### src/rtl/matmul_stream_core.sv
// Streaming NxN integer matrix multiplier: loads A/B element pairs, runs one shared MAC, streams C out.
module matmul_stream_core #(
    parameter  int unsigned N  = 2,
    parameter  int unsigned W  = 4,
    localparam int unsigned CW = 2*W + $clog2(N)
) (
    input  logic          clk,
    input  logic          rst_n,
    input  logic          ena,
    input  logic          clear,
    input  logic          in_valid,
    output logic          in_ready,
    input  logic [W-1:0]  a_in,
    input  logic [W-1:0]  b_in,
    input  logic          signed_mode,
    output logic          out_valid,
    input  logic          out_ready,
    output logic [CW-1:0] c_out,
    output logic          c_last,
    output logic          busy
);

    localparam int unsigned NN = N*N;
    localparam int unsigned IW = $clog2(NN);
    localparam int unsigned KW = $clog2(N);

    typedef enum logic [1:0] {
        ST_LOAD    = 2'd0,
        ST_COMPUTE = 2'd1,
        ST_OUTPUT  = 2'd2
    } state_e;

    state_e         state_q, state_d;
    logic [IW-1:0]  idx_q, idx_d;
    logic [IW-1:0]  oidx_q, oidx_d;
    logic [KW-1:0]  i_q, i_d, j_q, j_d, k_q, k_d;
    logic [CW-1:0]  acc_q, acc_d;
    logic           smode_q, smode_d;
    logic           out_valid_q, out_valid_d;
    logic [CW-1:0]  c_out_q, c_out_d;
    logic           c_last_q, c_last_d;
    logic           busy_q, busy_d;

    // Operand/result storage; deliberately not reset
    logic [W-1:0]   a_mem [NN];
    logic [W-1:0]   b_mem [NN];
    logic [CW-1:0]  c_mem [NN];

    logic           ld_we_c;
    logic           c_we_c;
    logic [IW-1:0]  a_raddr_c, b_raddr_c, c_waddr_c, oidx_inc_c;
    logic [W-1:0]   a_rd_c, b_rd_c;
    logic [CW-1:0]  a_ext_c, b_ext_c, prod_c, mac_c;

    assign in_ready  = (state_q == ST_LOAD) & ena;
    assign out_valid = out_valid_q;
    assign c_out     = c_out_q;
    assign c_last    = c_last_q;
    assign busy      = busy_q;

    // MAC datapath: A[i][k] * B[k][j], extended per the latched signedness
    always_comb begin
        a_raddr_c  = IW'(i_q) * IW'(N) + IW'(k_q);
        b_raddr_c  = IW'(k_q) * IW'(N) + IW'(j_q);
        c_waddr_c  = IW'(i_q) * IW'(N) + IW'(j_q);
        oidx_inc_c = oidx_q + IW'(1);
        a_rd_c     = a_mem[a_raddr_c];
        b_rd_c     = b_mem[b_raddr_c];
        a_ext_c    = smode_q ? {{(CW-W){a_rd_c[W-1]}}, a_rd_c} : {{(CW-W){1'b0}}, a_rd_c};
        b_ext_c    = smode_q ? {{(CW-W){b_rd_c[W-1]}}, b_rd_c} : {{(CW-W){1'b0}}, b_rd_c};
        prod_c     = a_ext_c * b_ext_c;
        mac_c      = acc_q + prod_c;
    end

    // Next-state and output logic; ena=0 holds everything, clear beats normal flow
    always_comb begin
        state_d     = state_q;
        idx_d       = idx_q;
        oidx_d      = oidx_q;
        i_d         = i_q;
        j_d         = j_q;
        k_d         = k_q;
        acc_d       = acc_q;
        smode_d     = smode_q;
        out_valid_d = out_valid_q;
        c_out_d     = c_out_q;
        c_last_d    = c_last_q;
        busy_d      = busy_q;
        ld_we_c     = 1'b0;
        c_we_c      = 1'b0;

        if (ena) begin
            if (clear) begin
                state_d     = ST_LOAD;
                idx_d       = '0;
                oidx_d      = '0;
                i_d         = '0;
                j_d         = '0;
                k_d         = '0;
                acc_d       = '0;
                out_valid_d = 1'b0;
                c_last_d    = 1'b0;
                busy_d      = 1'b0;
            end else begin
                case (state_q)
                    ST_LOAD: begin
                        if (in_valid) begin
                            ld_we_c = 1'b1;
                            if (idx_q == '0) begin
                                smode_d = signed_mode;
                            end
                            if (idx_q == IW'(NN-1)) begin
                                idx_d   = '0;
                                state_d = ST_COMPUTE;
                                busy_d  = 1'b1;
                            end else begin
                                idx_d = idx_q + IW'(1);
                            end
                        end
                    end
                    ST_COMPUTE: begin
                        if (k_q == KW'(N-1)) begin
                            c_we_c = 1'b1;
                            acc_d  = '0;
                            k_d    = '0;
                            if (j_q == KW'(N-1)) begin
                                j_d = '0;
                                if (i_q == KW'(N-1)) begin
                                    // C[0] was completed long ago, so it can be presented now
                                    i_d         = '0;
                                    oidx_d      = '0;
                                    state_d     = ST_OUTPUT;
                                    out_valid_d = 1'b1;
                                    c_out_d     = c_mem[0];
                                    c_last_d    = 1'b0;
                                end else begin
                                    i_d = i_q + KW'(1);
                                end
                            end else begin
                                j_d = j_q + KW'(1);
                            end
                        end else begin
                            k_d   = k_q + KW'(1);
                            acc_d = mac_c;
                        end
                    end
                    ST_OUTPUT: begin
                        if (out_ready) begin
                            if (c_last_q) begin
                                state_d     = ST_LOAD;
                                out_valid_d = 1'b0;
                                c_last_d    = 1'b0;
                                busy_d      = 1'b0;
                                idx_d       = '0;
                                oidx_d      = '0;
                            end else begin
                                oidx_d   = oidx_inc_c;
                                c_out_d  = c_mem[oidx_inc_c];
                                c_last_d = (oidx_inc_c == IW'(NN-1));
                            end
                        end
                    end
                    default: begin
                        state_d = ST_LOAD;
                    end
                endcase
            end
        end
    end

    // Control and output registers
    always_ff @(posedge clk or negedge rst_n) begin
        if (!rst_n) begin
            state_q     <= ST_LOAD;
            idx_q       <= '0;
            oidx_q      <= '0;
            i_q         <= '0;
            j_q         <= '0;
            k_q         <= '0;
            acc_q       <= '0;
            smode_q     <= 1'b0;
            out_valid_q <= 1'b0;
            c_out_q     <= '0;
            c_last_q    <= 1'b0;
            busy_q      <= 1'b0;
        end else begin
            state_q     <= state_d;
            idx_q       <= idx_d;
            oidx_q      <= oidx_d;
            i_q         <= i_d;
            j_q         <= j_d;
            k_q         <= k_d;
            acc_q       <= acc_d;
            smode_q     <= smode_d;
            out_valid_q <= out_valid_d;
            c_out_q     <= c_out_d;
            c_last_q    <= c_last_d;
            busy_q      <= busy_d;
        end
    end

    // Storage write ports
    always_ff @(posedge clk) begin
        if (ld_we_c) begin
            a_mem[idx_q] <= a_in;
            b_mem[idx_q] <= b_in;
        end
        if (c_we_c) begin
            c_mem[c_waddr_c] <= mac_c;
        end
    end

endmodule

### config.mk
export PLATFORM = asap7
export DESIGN_NAME = matmul_stream_core
export DESIGN_NICKNAME = d
export VERILOG_FILES = /design/src/rtl/matmul_stream_core.sv
export SDC_FILE = /design/constraint.sdc
export NUM_CORES = 1
export LEC_CHECK = 0
export BUFFER_PORTS_ARGS = -buffer_cell BUFx2_ASAP7_75t_R
export CAP_MARGIN = 20
export CORE_UTILIZATION = 60
export CORNER = BC
export DETAILED_ROUTE_END_ITERATION = 8
export GPL_ROUTABILITY_DRIVEN = 0
export PLACE_DENSITY_LB_ADDON = 0.12
export RECOVER_POWER = 50
export SETUP_SLACK_MARGIN = 50.0
export SYNTH_ARGS = -nofsm -noshare
export SYNTH_HDL_FRONTEND = slang
export SYNTH_SLANG_ARGS = --single-unit
export TNS_END_PERCENT = 30
### constraint.sdc
# times in ps, capacitances in fF
create_clock -name clk -period 1020 [get_ports clk]
set_input_delay 102 -clock clk [delete_from_list [all_inputs] [get_ports clk]]
set_output_delay 102 -clock clk [all_outputs]
set_load 1 [all_outputs]
Word-level counts from Yosys, hierarchy flattened --
Memory sizes are Yosys's and may differ from the RTL's. Index checks and enable logic that the tools add are counted.
Storage, ports and cells: memories 3, output and inout port bits 13, input port bits 15, flip-flop bits (word level) 31, bits in writable memories 68, logic and storage cells 134
Cells by class: equality and inequality tests 16, bitwise operators 2, mux-type cells 73, $add $sub $neg 9, reductions and logical operators 18, multiply operators 1
Memory list:
- c_mem | depth 4, width 9, rd ports 2, clocked after Yosys merged registers in 0, write ports 1, RTL line 47 | logic [CW-1:0] c_mem [NN];
- a_mem | depth 4, width 4, rd ports 1, clocked after Yosys merged registers in 0, write ports 1, RTL line 45 | logic [W-1:0] a_mem [NN];
- b_mem | depth 4, width 4, rd ports 1, clocked after Yosys merged registers in 0, write ports 1, RTL line 46 | logic [W-1:0] b_mem [NN];
Operators by type and width (number):
- $mux W9 | 10
- $mux W1 | 39
- $mux W2 | 17
- $ne A3 B3 Y1 const B | 6
- $pmux W9 S2 | 1
- $reduce_and A8 Y1 | 2
- $reduce_and A6 Y1 | 2
- $ne A2 B2 Y1 const B | 5
- $reduce_and A5 Y1 | 2
- $add A9 B9 Y9 | 1
- $mul A9 B9 Y9 | 1
- $pmux W2 S2 | 2
- $reduce_bool A2 Y1 | 4
- $reduce_and A7 Y1 | 1
- $add A2 B1 Y2 | 3
- $eq A2 B2 Y1 const B | 3
- $pmux W1 S2 | 3
- $pmux W2 S3 | 1
- $reduce_bool A3 Y1 | 2
- $add A2 B1 Y2 const B | 2
- $logic_not A2 Y1 | 2
- $reduce_and A4 Y1 | 1
- $add A1 B1 Y1 const B | 3
- $ne A3 B2 Y1 const B | 1
- other kinds (5) | 5

Longest topological paths before layout --
Gate-level depths: netlist of run 1. An unclocked memory read counts as a cell.
depth in word-level cells 8, gate-level depth with buffers 23, mapped depth without buffers 21

Worst setup path before layout of run 1 --
Ideal clock, no wire load.
kind register -> register, start reg i_q, end reg acc_q[8], period minus slack after synthesis 557.5 ps, data required time 1005.4 ps, buffers on the path 1, data arrival time 542.9 ps, cell stages (with the launch flop) 21, path slack 462.5 ps, setup time 14.6 ps, cell sequence DFFASRHQNx1 > BUFx2 > AND2x2 > AO211x2 > NAND2x1 > AND2x2 > NAND2x1 > FAx1 > INVx1 > FAx1 > OA22x2 > AO32x1 > XNOR2x2 > XNOR2x2 > XOR2x2 > FAx1 > MAJx2 > XNOR2x2 > OR3x1 > OAI22x1 > OR2x2
On the way: longest elaborated chain between the ends 8
Ends and longest elaborated chain:
- start: declaration | RTL line 36 | logic [KW-1:0] i_q, i_d, j_q, j_d, k_q, k_d;
- start signal: assignment | RTL line 190 | i_q <= i_d;
- $add A2 B1 Y2 | RTL line 63 | a_raddr_c = IW'(i_q) * IW'(N) + IW'(k_q);
- $mem_v2 Z4 W4
- $mux W9 | RTL line 69 | a_ext_c = smode_q ? {{(CW-W){a_rd_c[W-1]}}, a_rd_c} : {{(CW-W){1'b0}}, a_rd_c};
- $mul A9 B9 Y9 | RTL line 71 | prod_c = a_ext_c * b_ext_c;
- $add A9 B9 Y9 | RTL line 72 | mac_c = acc_q + prod_c;
- $mux W9 | RTL line 122 | if (k_q == KW'(N-1)) begin
- $mux W9 | RTL line 105 | case (state_q)
- $mux W9 | RTL line 93 | if (clear) begin
- end signal: assignment | RTL line 180 | acc_q <= '0;
- end signal: assignment | RTL line 193 | acc_q <= acc_d;
- end: declaration | RTL line 37 | logic [CW-1:0] acc_q, acc_d;
Every way passes these cells. The select of a mux whose other input is x is not followed. A chain may end at the register's enable or synchronous reset.

Worst setup path in the final report of run 1 --
start reg k_q, end reg acc_q[8]
On the way: longest elaborated chain between the ends 8, elaborated cells on any way between the ends 11, those cells by class add/sub (3); mul (1); mux (5); memory (2)
Ends and longest elaborated chain:
- start: declaration | RTL line 36
- start signal: assignment | RTL line 192 | k_q <= k_d;
- $add A2 B1 Y2, on equally long branches | RTL line 63, 64
- $mem_v2 Z4 W4, on equally long branches
- $mux W9, on equally long branches | RTL line 69, 70
- $mul A9 B9 Y9 | RTL line 71
- $add A9 B9 Y9 | RTL line 72
- $mux W9 (*) | RTL line 122
- $mux W9 (*) | RTL line 105
- $mux W9 (*) | RTL line 93
Every way passes the cells marked *; elsewhere a longest branch is shown, timed or not. The select of a mux whose other input is x is not followed.

==> flow_summary.json, run 1 <==
{
  "switchingPower_w": 0.000412,
  "grt_start_max_net_pins": 32,
  "hold_buffers": 0,
  "die_w_um": 14.3,
  "synth-seq-cells": 99,
  "comb_power_share": 0.645,
  "dr.pass1.iters": 4,
  "worstMarginPinSlew_ps": 145,
  "vias_per_cell": 7.49,
  "cp.required_ps": 1059,
  "clockPowerShare": 0.085,
  "synth_cell_types": 45,
  "yosysSeqAreaShare": 0.347,
  "cts_tree": "built",
  "cts_setup_buffers": 0,
  "path_clk_slew_ps": 22,
  "clockBufferDepth": 2,
  "rr_worst_depth": 19,
  "async_flop_share": 0.313,
  "p_int_w": 0.000534,
  "critPathArrivalTime_ps": 733,
  "layout-drive-gt1-share": 0.295,
  "hold_path_depth": 2,
  "cp.depth": 19,
  "start_kind": "flip-flop",
  "switching_share": 0.435,
  "finClkSkew_ps": 4.28,
  "fin_crit_sh": 0.680,
  "max_freq_mhz": 1440,
  "cts_made_buffers": 9,
  "n_antenna_cell": 0,
  "synth_area_um2": 90.9,
  "utilization": 0.639,
  "dpl_worst_slack_ps": 373,
  "core_area_um2": 149,
  "hold_class": "reg2reg",
  "num_io_pins": 28,
  "crit_type": "reg2reg",
  "overflow": 0,
  "setup_violations": 0,
  "synth_ff_type": "DFFHQNx1",
  "fin_ws_ps": 327,
  "path_delay_family": "adder cells",
  "rsz0062_at_grt": "no",
  "path_buf_inv": 3,
  "status": "complete, no violations",
  "rows": 45,
  "fin_tns_setup_ps": 0,
  "antenna_left": 0,
  "first_iter_violations": 138,
  "power_w": 0.000946,
  "cp_slowest_cell": "DFFASRHQNx1",
  "p_leak_nw": 55.7,
  "cp_max_fo": 17,
  "io_buffer_count": 27,
  "cts-htree-levels": 3,
  "ys_warn_count": 1,
  "cts-resized-gates": 0,
  "grt_pass1_vias": 5542,
  "die_y_um": 14.3,
  "cp_cell_sequence": "INVx1 > OA211x2 > AO21x1 > AND2x2 > NAND2x1 > FAx1 > INVx1 > FAx1 > XOR2x2 > XNOR2x2 > FAx1 > INVx1 > FAx1 > MAJx2 > MAJx2 > XNOR2x2 > OR3x1 > OAI22x1 > OR2x2",
  "hpwl_um": 1200,
  "cpPeakStageDelay_ps": 90,
  "grt_pass1_wl_um": 2650,
  "via_count": 5958,
  "pwr-share-seq": 0.270,
  "finalMaxSlewViolations": 0,
  "path_common_cell": "FAx1",
  "fin_cells": 795,
  "ir_worst_vdd_mv": 2.75,
  "p_per_area_mw_per_mm2": 9930,
  "avgSynthCellArea_um2": 0.136,
  "routed_wl_um": 1620,
  "dieArea_um2": 205,
  "hold_violations": 0,
  "post_drt_wl_per_cell_um": 2.03,
  "netlist_instances": 668,
  "crit_path_end_kind": "flip-flop",
  "track_usage": 0.0976,
  "drc": 0,
  "fillers": 770,
  "nets": 731,
  "clkSinkCount": 99,
  "post-place-cells": 779,
  "max-slew-margin-rel": 0.546,
  "cts_root_buf": "BUFx4",
  "areaGrowthSynthToFinish_pct": 4.73,
  "drv_cap": 0,
  "worstSkewPairLatency_ps": 51,
  "initial_utilization": 0.610,
  "min_period_ps": 693
}
==> cells by family after synthesis <==
family          after synthesis  share of synthesized area
compound gates              199                      0.271
xor+xnor                     31                     0.0549
fa+ha+maj                    24                     0.0475
buf+inv                     100                     0.0658
flops                        99                      0.347
other cells                   1                   0.000481
simple gates                214                      0.213
==> layout make-up <==
| cell class | instances | area [um2] | area share |
|---|---|---|---|
| clock inverters | 3 | 0.292 | 0.00306 |
| well taps | 90 | 2.62 | 0.0276 |
| tie cells | 31 | 1.36 | 0.0142 |
| clock buffers | 13 | 1.25 | 0.0132 |
| multi-input cells | 468 | 53.3 | 0.560 |
| flip-flops and latches | 99 | 31.6 | 0.332 |
| inverters | 64 | 2.84 | 0.0299 |
| repair buffers | 27 | 1.97 | 0.0207 |
==> synth_stat cells (2+ instances only) <==
| cell | count | area share |
|---|---|---|
| AO32x1 | 2 | 0.0026 |
| BUFx6f | 3 | 0.0048 |
| BUFx3 | 3 | 0.0029 |
| OR3x1 | 26 | 0.025 |
| NOR2x1 | 44 | 0.042 |
| AND4x1 | 5 | 0.0056 |
| FAx1 | 16 | 0.036 |
| AND3x1 | 23 | 0.022 |
| AOI211x1 | 14 | 0.027 |
| AO21x1 | 67 | 0.064 |
| DFFASRHQNx1 | 31 | 0.13 |
| BUFx2 | 29 | 0.023 |
| OA211x2 | 5 | 0.0064 |
| XNOR2x2 | 22 | 0.039 |
| NAND2x1 | 53 | 0.051 |
| AOI21x1 | 4 | 0.0051 |
| OAI21x1 | 18 | 0.023 |
| OR5x1 | 2 | 0.0026 |
| OR2x2 | 4 | 0.0038 |
| XOR2x2 | 8 | 0.014 |
| INVx4 | 2 | 0.0019 |
| AND2x4 | 3 | 0.0048 |
| MAJx2 | 8 | 0.012 |
| AO221x1 | 11 | 0.018 |
| INVx1 | 61 | 0.029 |
| OA31x2 | 4 | 0.0096 |
| OR4x1 | 4 | 0.0045 |
| AO211x2 | 19 | 0.049 |
| DFFHQNx1 | 68 | 0.22 |
| OA21x2 | 43 | 0.048 |
| AND5x1 | 2 | 0.0026 |
| AND2x2 | 44 | 0.042 |
| AO22x2 | 2 | 0.0032 |
| AO22x1 | 7 | 0.010 |
==> worst register-to-register path: cells and delay by family, from the launching register on <==
family / cells / stage delay [ps]
flops: 1 / 90
compound gates: 3 / 97
simple gates: 4 / 87
xor+xnor: 3 / 85
fa+ha+maj: 6 / 229
buf+inv: 3 / 95
==> cells in the final DEF, fill, tap and decap left out, drive strengths merged, types with 8 or more instances in the layout <==
cell       count
NAND2         54
OA21          43
FA            16
AO22           9
AND2          47
NOR2          44
INV           67
DFFHQN        68
AND3          24
AO221         11
DFFASRHQN     31
XOR2           8
AO211         19
BUF           40
MAJ            8
AO21          67
TIEHI         31
OAI21         18
XNOR2         23
AOI211        14
OR3           26
==> registers in the layout (all words and copies together), names as in the netlist <==
register	cells
busy	1
acc_q	9
c_last	1
a_mem	16
out_valid	1
b_mem	16
c_out	9
state_q	2
c_mem	36
i_q	1
idx_q	2
smode_q	1
oidx_q	2
k_q	1
j_q	1
==> power by group through the flow <==
stage | combinational [W] | clock, W | sequential (W)
global placement | 0.000602 | 0 | 0.000261
global route | 0.000635 | 0.0000847 | 0.000259
floorplan | 0.000568 | 0 | 0.000251
finish | 0.000610 | 0.0000803 | 0.000256
CTS | 0.000610 | 0.0000807 | 0.000256
detailed placement | 0.000608 | 0 | 0.000261
==> routing by layer <==
metal	wire (um)	track usage	up-vias	part of all wire
M7	0	0	-	0
M6	0	0	0	0
M5	26	0.0225	0	0.016
M4	139	0.0256	31	0.086
M3	794	0.187	309	0.49
M2	655	0.241	3343	0.41
M1	-	-	2275	-
==> path summary, 6_finish.rpt <==
path,from,slack (ps),to
setup / recovery,k_q,327,acc_q[8]
hold / removal,c_mem[1][7],44,c_mem[1][7]
setup reg to reg,k_q,327,acc_q[8]
hold reg to reg,c_mem[1][7],44,c_mem[1][7]
max in group asynchronous,rst_n,926,idx_q[0]
min in group asynchronous,rst_n,68,c_out[5]
==> per-stage QoR <==
step,hold WS [ps],area (um2)
after global routing,45.1,95.2
after detailed placement,43.6,93.7
after global placement,44.0,93.7
final,44.1,95.2
after floorplan,43.0,92.2
after CTS,44.2,95.3
Power figures use the tool's default switching activity.
==> run 2: changes to the inputs <==
==> constraint.sdc (replaced) <==
# times in ps, capacitances in fF
create_clock -name clk -period 720 [get_ports clk]
set_input_delay 72 -clock clk [delete_from_list [all_inputs] [get_ports clk]]
set_output_delay 72 -clock clk [all_outputs]
set_load 1 [all_outputs]
==> flow_summary.json, run 2 (synthesis gave the netlist of run 1 again) <==
{
  "hpwl_um": 1190,
  "layout.cells.most_common": "DFFHQNx1",
  "cp.required_ps": 758,
  "r2r_start": "i_q",
  "power_w": 0.00135,
  "start_kind": "flip-flop",
  "worstSkewPairLatency_ps": 53,
  "critPathArrivalTime_ps": 681,
  "cts_setup_buffers": 0,
  "hold_buffers": 0,
  "drv_cap": 0,
  "grt_start_max_net_pins": 32,
  "max-slew-margin-rel": 0.555,
  "status": "complete, no violations",
  "rr_worst_depth": 19,
  "cp_max_fo": 16,
  "io_buffer_count": 27,
  "top_register": "c_mem",
  "grt_pass1_vias": 5504,
  "placed_cell_area_um2": 93.8,
  "r2r_slack_ps": 77,
  "max_freq_mhz": 1550,
  "clockBufferDepth": 2,
  "p_per_area_mw_per_mm2": 14100,
  "layout-drive-gt1-share": 0.300,
  "finClkSkew_ps": 5.55,
  "cts_tree": "built",
  "setup_violations": 0,
  "num_io_pins": 28,
  "cts_made_buffers": 9,
  "drc": 0,
  "first_iter_violations": 143,
  "overflow": 0,
  "hold_path_depth": 2,
  "rows": 45,
  "die_w_um": 14.3,
  "areaGrowthSynthToFinish_pct": 5.74,
  "reg.largest.list": "c_mem (36), a_mem (16), b_mem (16)",
  "antenna_left": 0,
  "worstMarginPinSlew_ps": 143,
  "routed_wl_um": 1620,
  "initial_utilization": 0.610,
  "fin_tns_setup_ps": 0,
  "fin_area_um2": 96.1,
  "crit_type": "reg2reg",
  "die_y_um": 14.3,
  "p_leak_nw": 56.2,
  "post_drt_wl_per_cell_um": 2.03,
  "clkSinkCount": 99,
  "min_period_ps": 643,
  "switchingPower_w": 0.000597,
  "grt_pass1_wl_um": 2640,
  "ir_worst_vdd_mv": 4.80,
  "dr.pass1.iters": 4,
  "hold_class": "in2reg",
  "hold_violations": 0,
  "cts_root_buf": "BUFx4",
  "comb_power_share": 0.640,
  "n_antenna_cell": 0,
  "via_count": 5951,
  "cts-htree-levels": 3,
  "finalMaxSlewViolations": 0,
  "path_clk_slew_ps": 26,
  "clockPowerShare": 0.092,
  "pwr-share-seq": 0.267,
  "crit_path_end_kind": "flip-flop",
  "core_area_um2": 149,
  "track_usage": 0.0975,
  "layout_common_cells": "DFFHQNx1 (68), AO21x1 (67), INVx1 (61)",
  "dieArea_um2": 205,
  "fin_crit_sh": 0.893,
  "p_int_w": 0.000755,
  "vias_per_cell": 7.48,
  "nets": 732,
  "rsz0062_at_grt": "no",
  "switching_share": 0.441,
  "cts-resized-gates": 0,
  "largest_reg_flops": 36,
  "critPathLaunch": "i_q",
  "hp-start": "signed_mode"
}
-- run 2: cell count changes in the layout (fill, tap and decap cells not counted), sizes merged --
cell / before / now
INV: 67 / 68
BUF: 40 / 37
CKINVDC: 0 / 3
-- run 2: area by class of cell --
type / instances / area, um2
multi-input combinational: 468 / 53.3
tap: 90 / 2.62
inverter: 64 / 2.90
sequential: 99 / 31.6
timing repair buffer: 28 / 2.06
clock inverter: 7 / 1.39
fill: 778 / 52.8
clock buffer: 9 / 0.919
tie: 31 / 1.36
-- run 2: per-layer routing --
layer | share of wire | vias to the layer above | routed length [um] | track usage
M2 | 0.41 | 3342 | 670 | 0.246
M1 | - | 2277 | - | -
M3 | 0.48 | 304 | 771 | 0.185
M4 | 0.091 | 28 | 147 | 0.0237
M5 | 0.017 | 0 | 28 | 0.0219
M6 | 0 | 0 | 0 | 0
M7 | 0 | - | 0 | 0
-- run 2: critical path: stages, from the launching register on --
cell         delay (ps)
DFFASRHQNx1          76
INVx2                43
AO211x2              38
NAND2x1              28
AND2x2               34
NAND2x1              18
FAx1                 15
INVx1                13
FAx1                 60
XOR2x2               35
XNOR2x2              26
FAx1                 28
INVx1                13
FAx1                 66
MAJx2                32
MAJx2                20
XNOR2x2              23
OR3x1                23
OAI22x1              10
OR2x2                15
-- run 2: final timing paths --
path / endpoint
worst max-delay path: acc_q[8]
worst min-delay path: smode_q
worst max register to register: acc_q[8]
worst min register to register: c_mem[1][7]
max in group asynchronous: idx_q[0]
min in group asynchronous: c_out[6]
-- run 2: power groups by stage --
stage	clock, W	sequential (W)	combinational [W]
floorplan	0	0.000356	0.000805
global placement	0	0.000369	0.000854
detailed placement	0	0.000369	0.000864
CTS	0.000126	0.000361	0.000867
global route	0.000131	0.000365	0.000904
finish	0.000125	0.000361	0.000866
-- run 2: metrics by stage --
step | worst slack (ps) | cells | hold WS (ps) | util
6_report | 76.8 | 796 | 28.6 | 0.645
2_1_floorplan | 163 | 698 | 43.0 | -
5_1_grt | 51.8 | 796 | 26.3 | 0.645
4_1_cts | 83.5 | 796 | 28.6 | 0.645
3_5_place_dp | 89.0 | 780 | 43.7 | 0.630
3_3_place_gp | 101 | 780 | 44.0 | 0.630
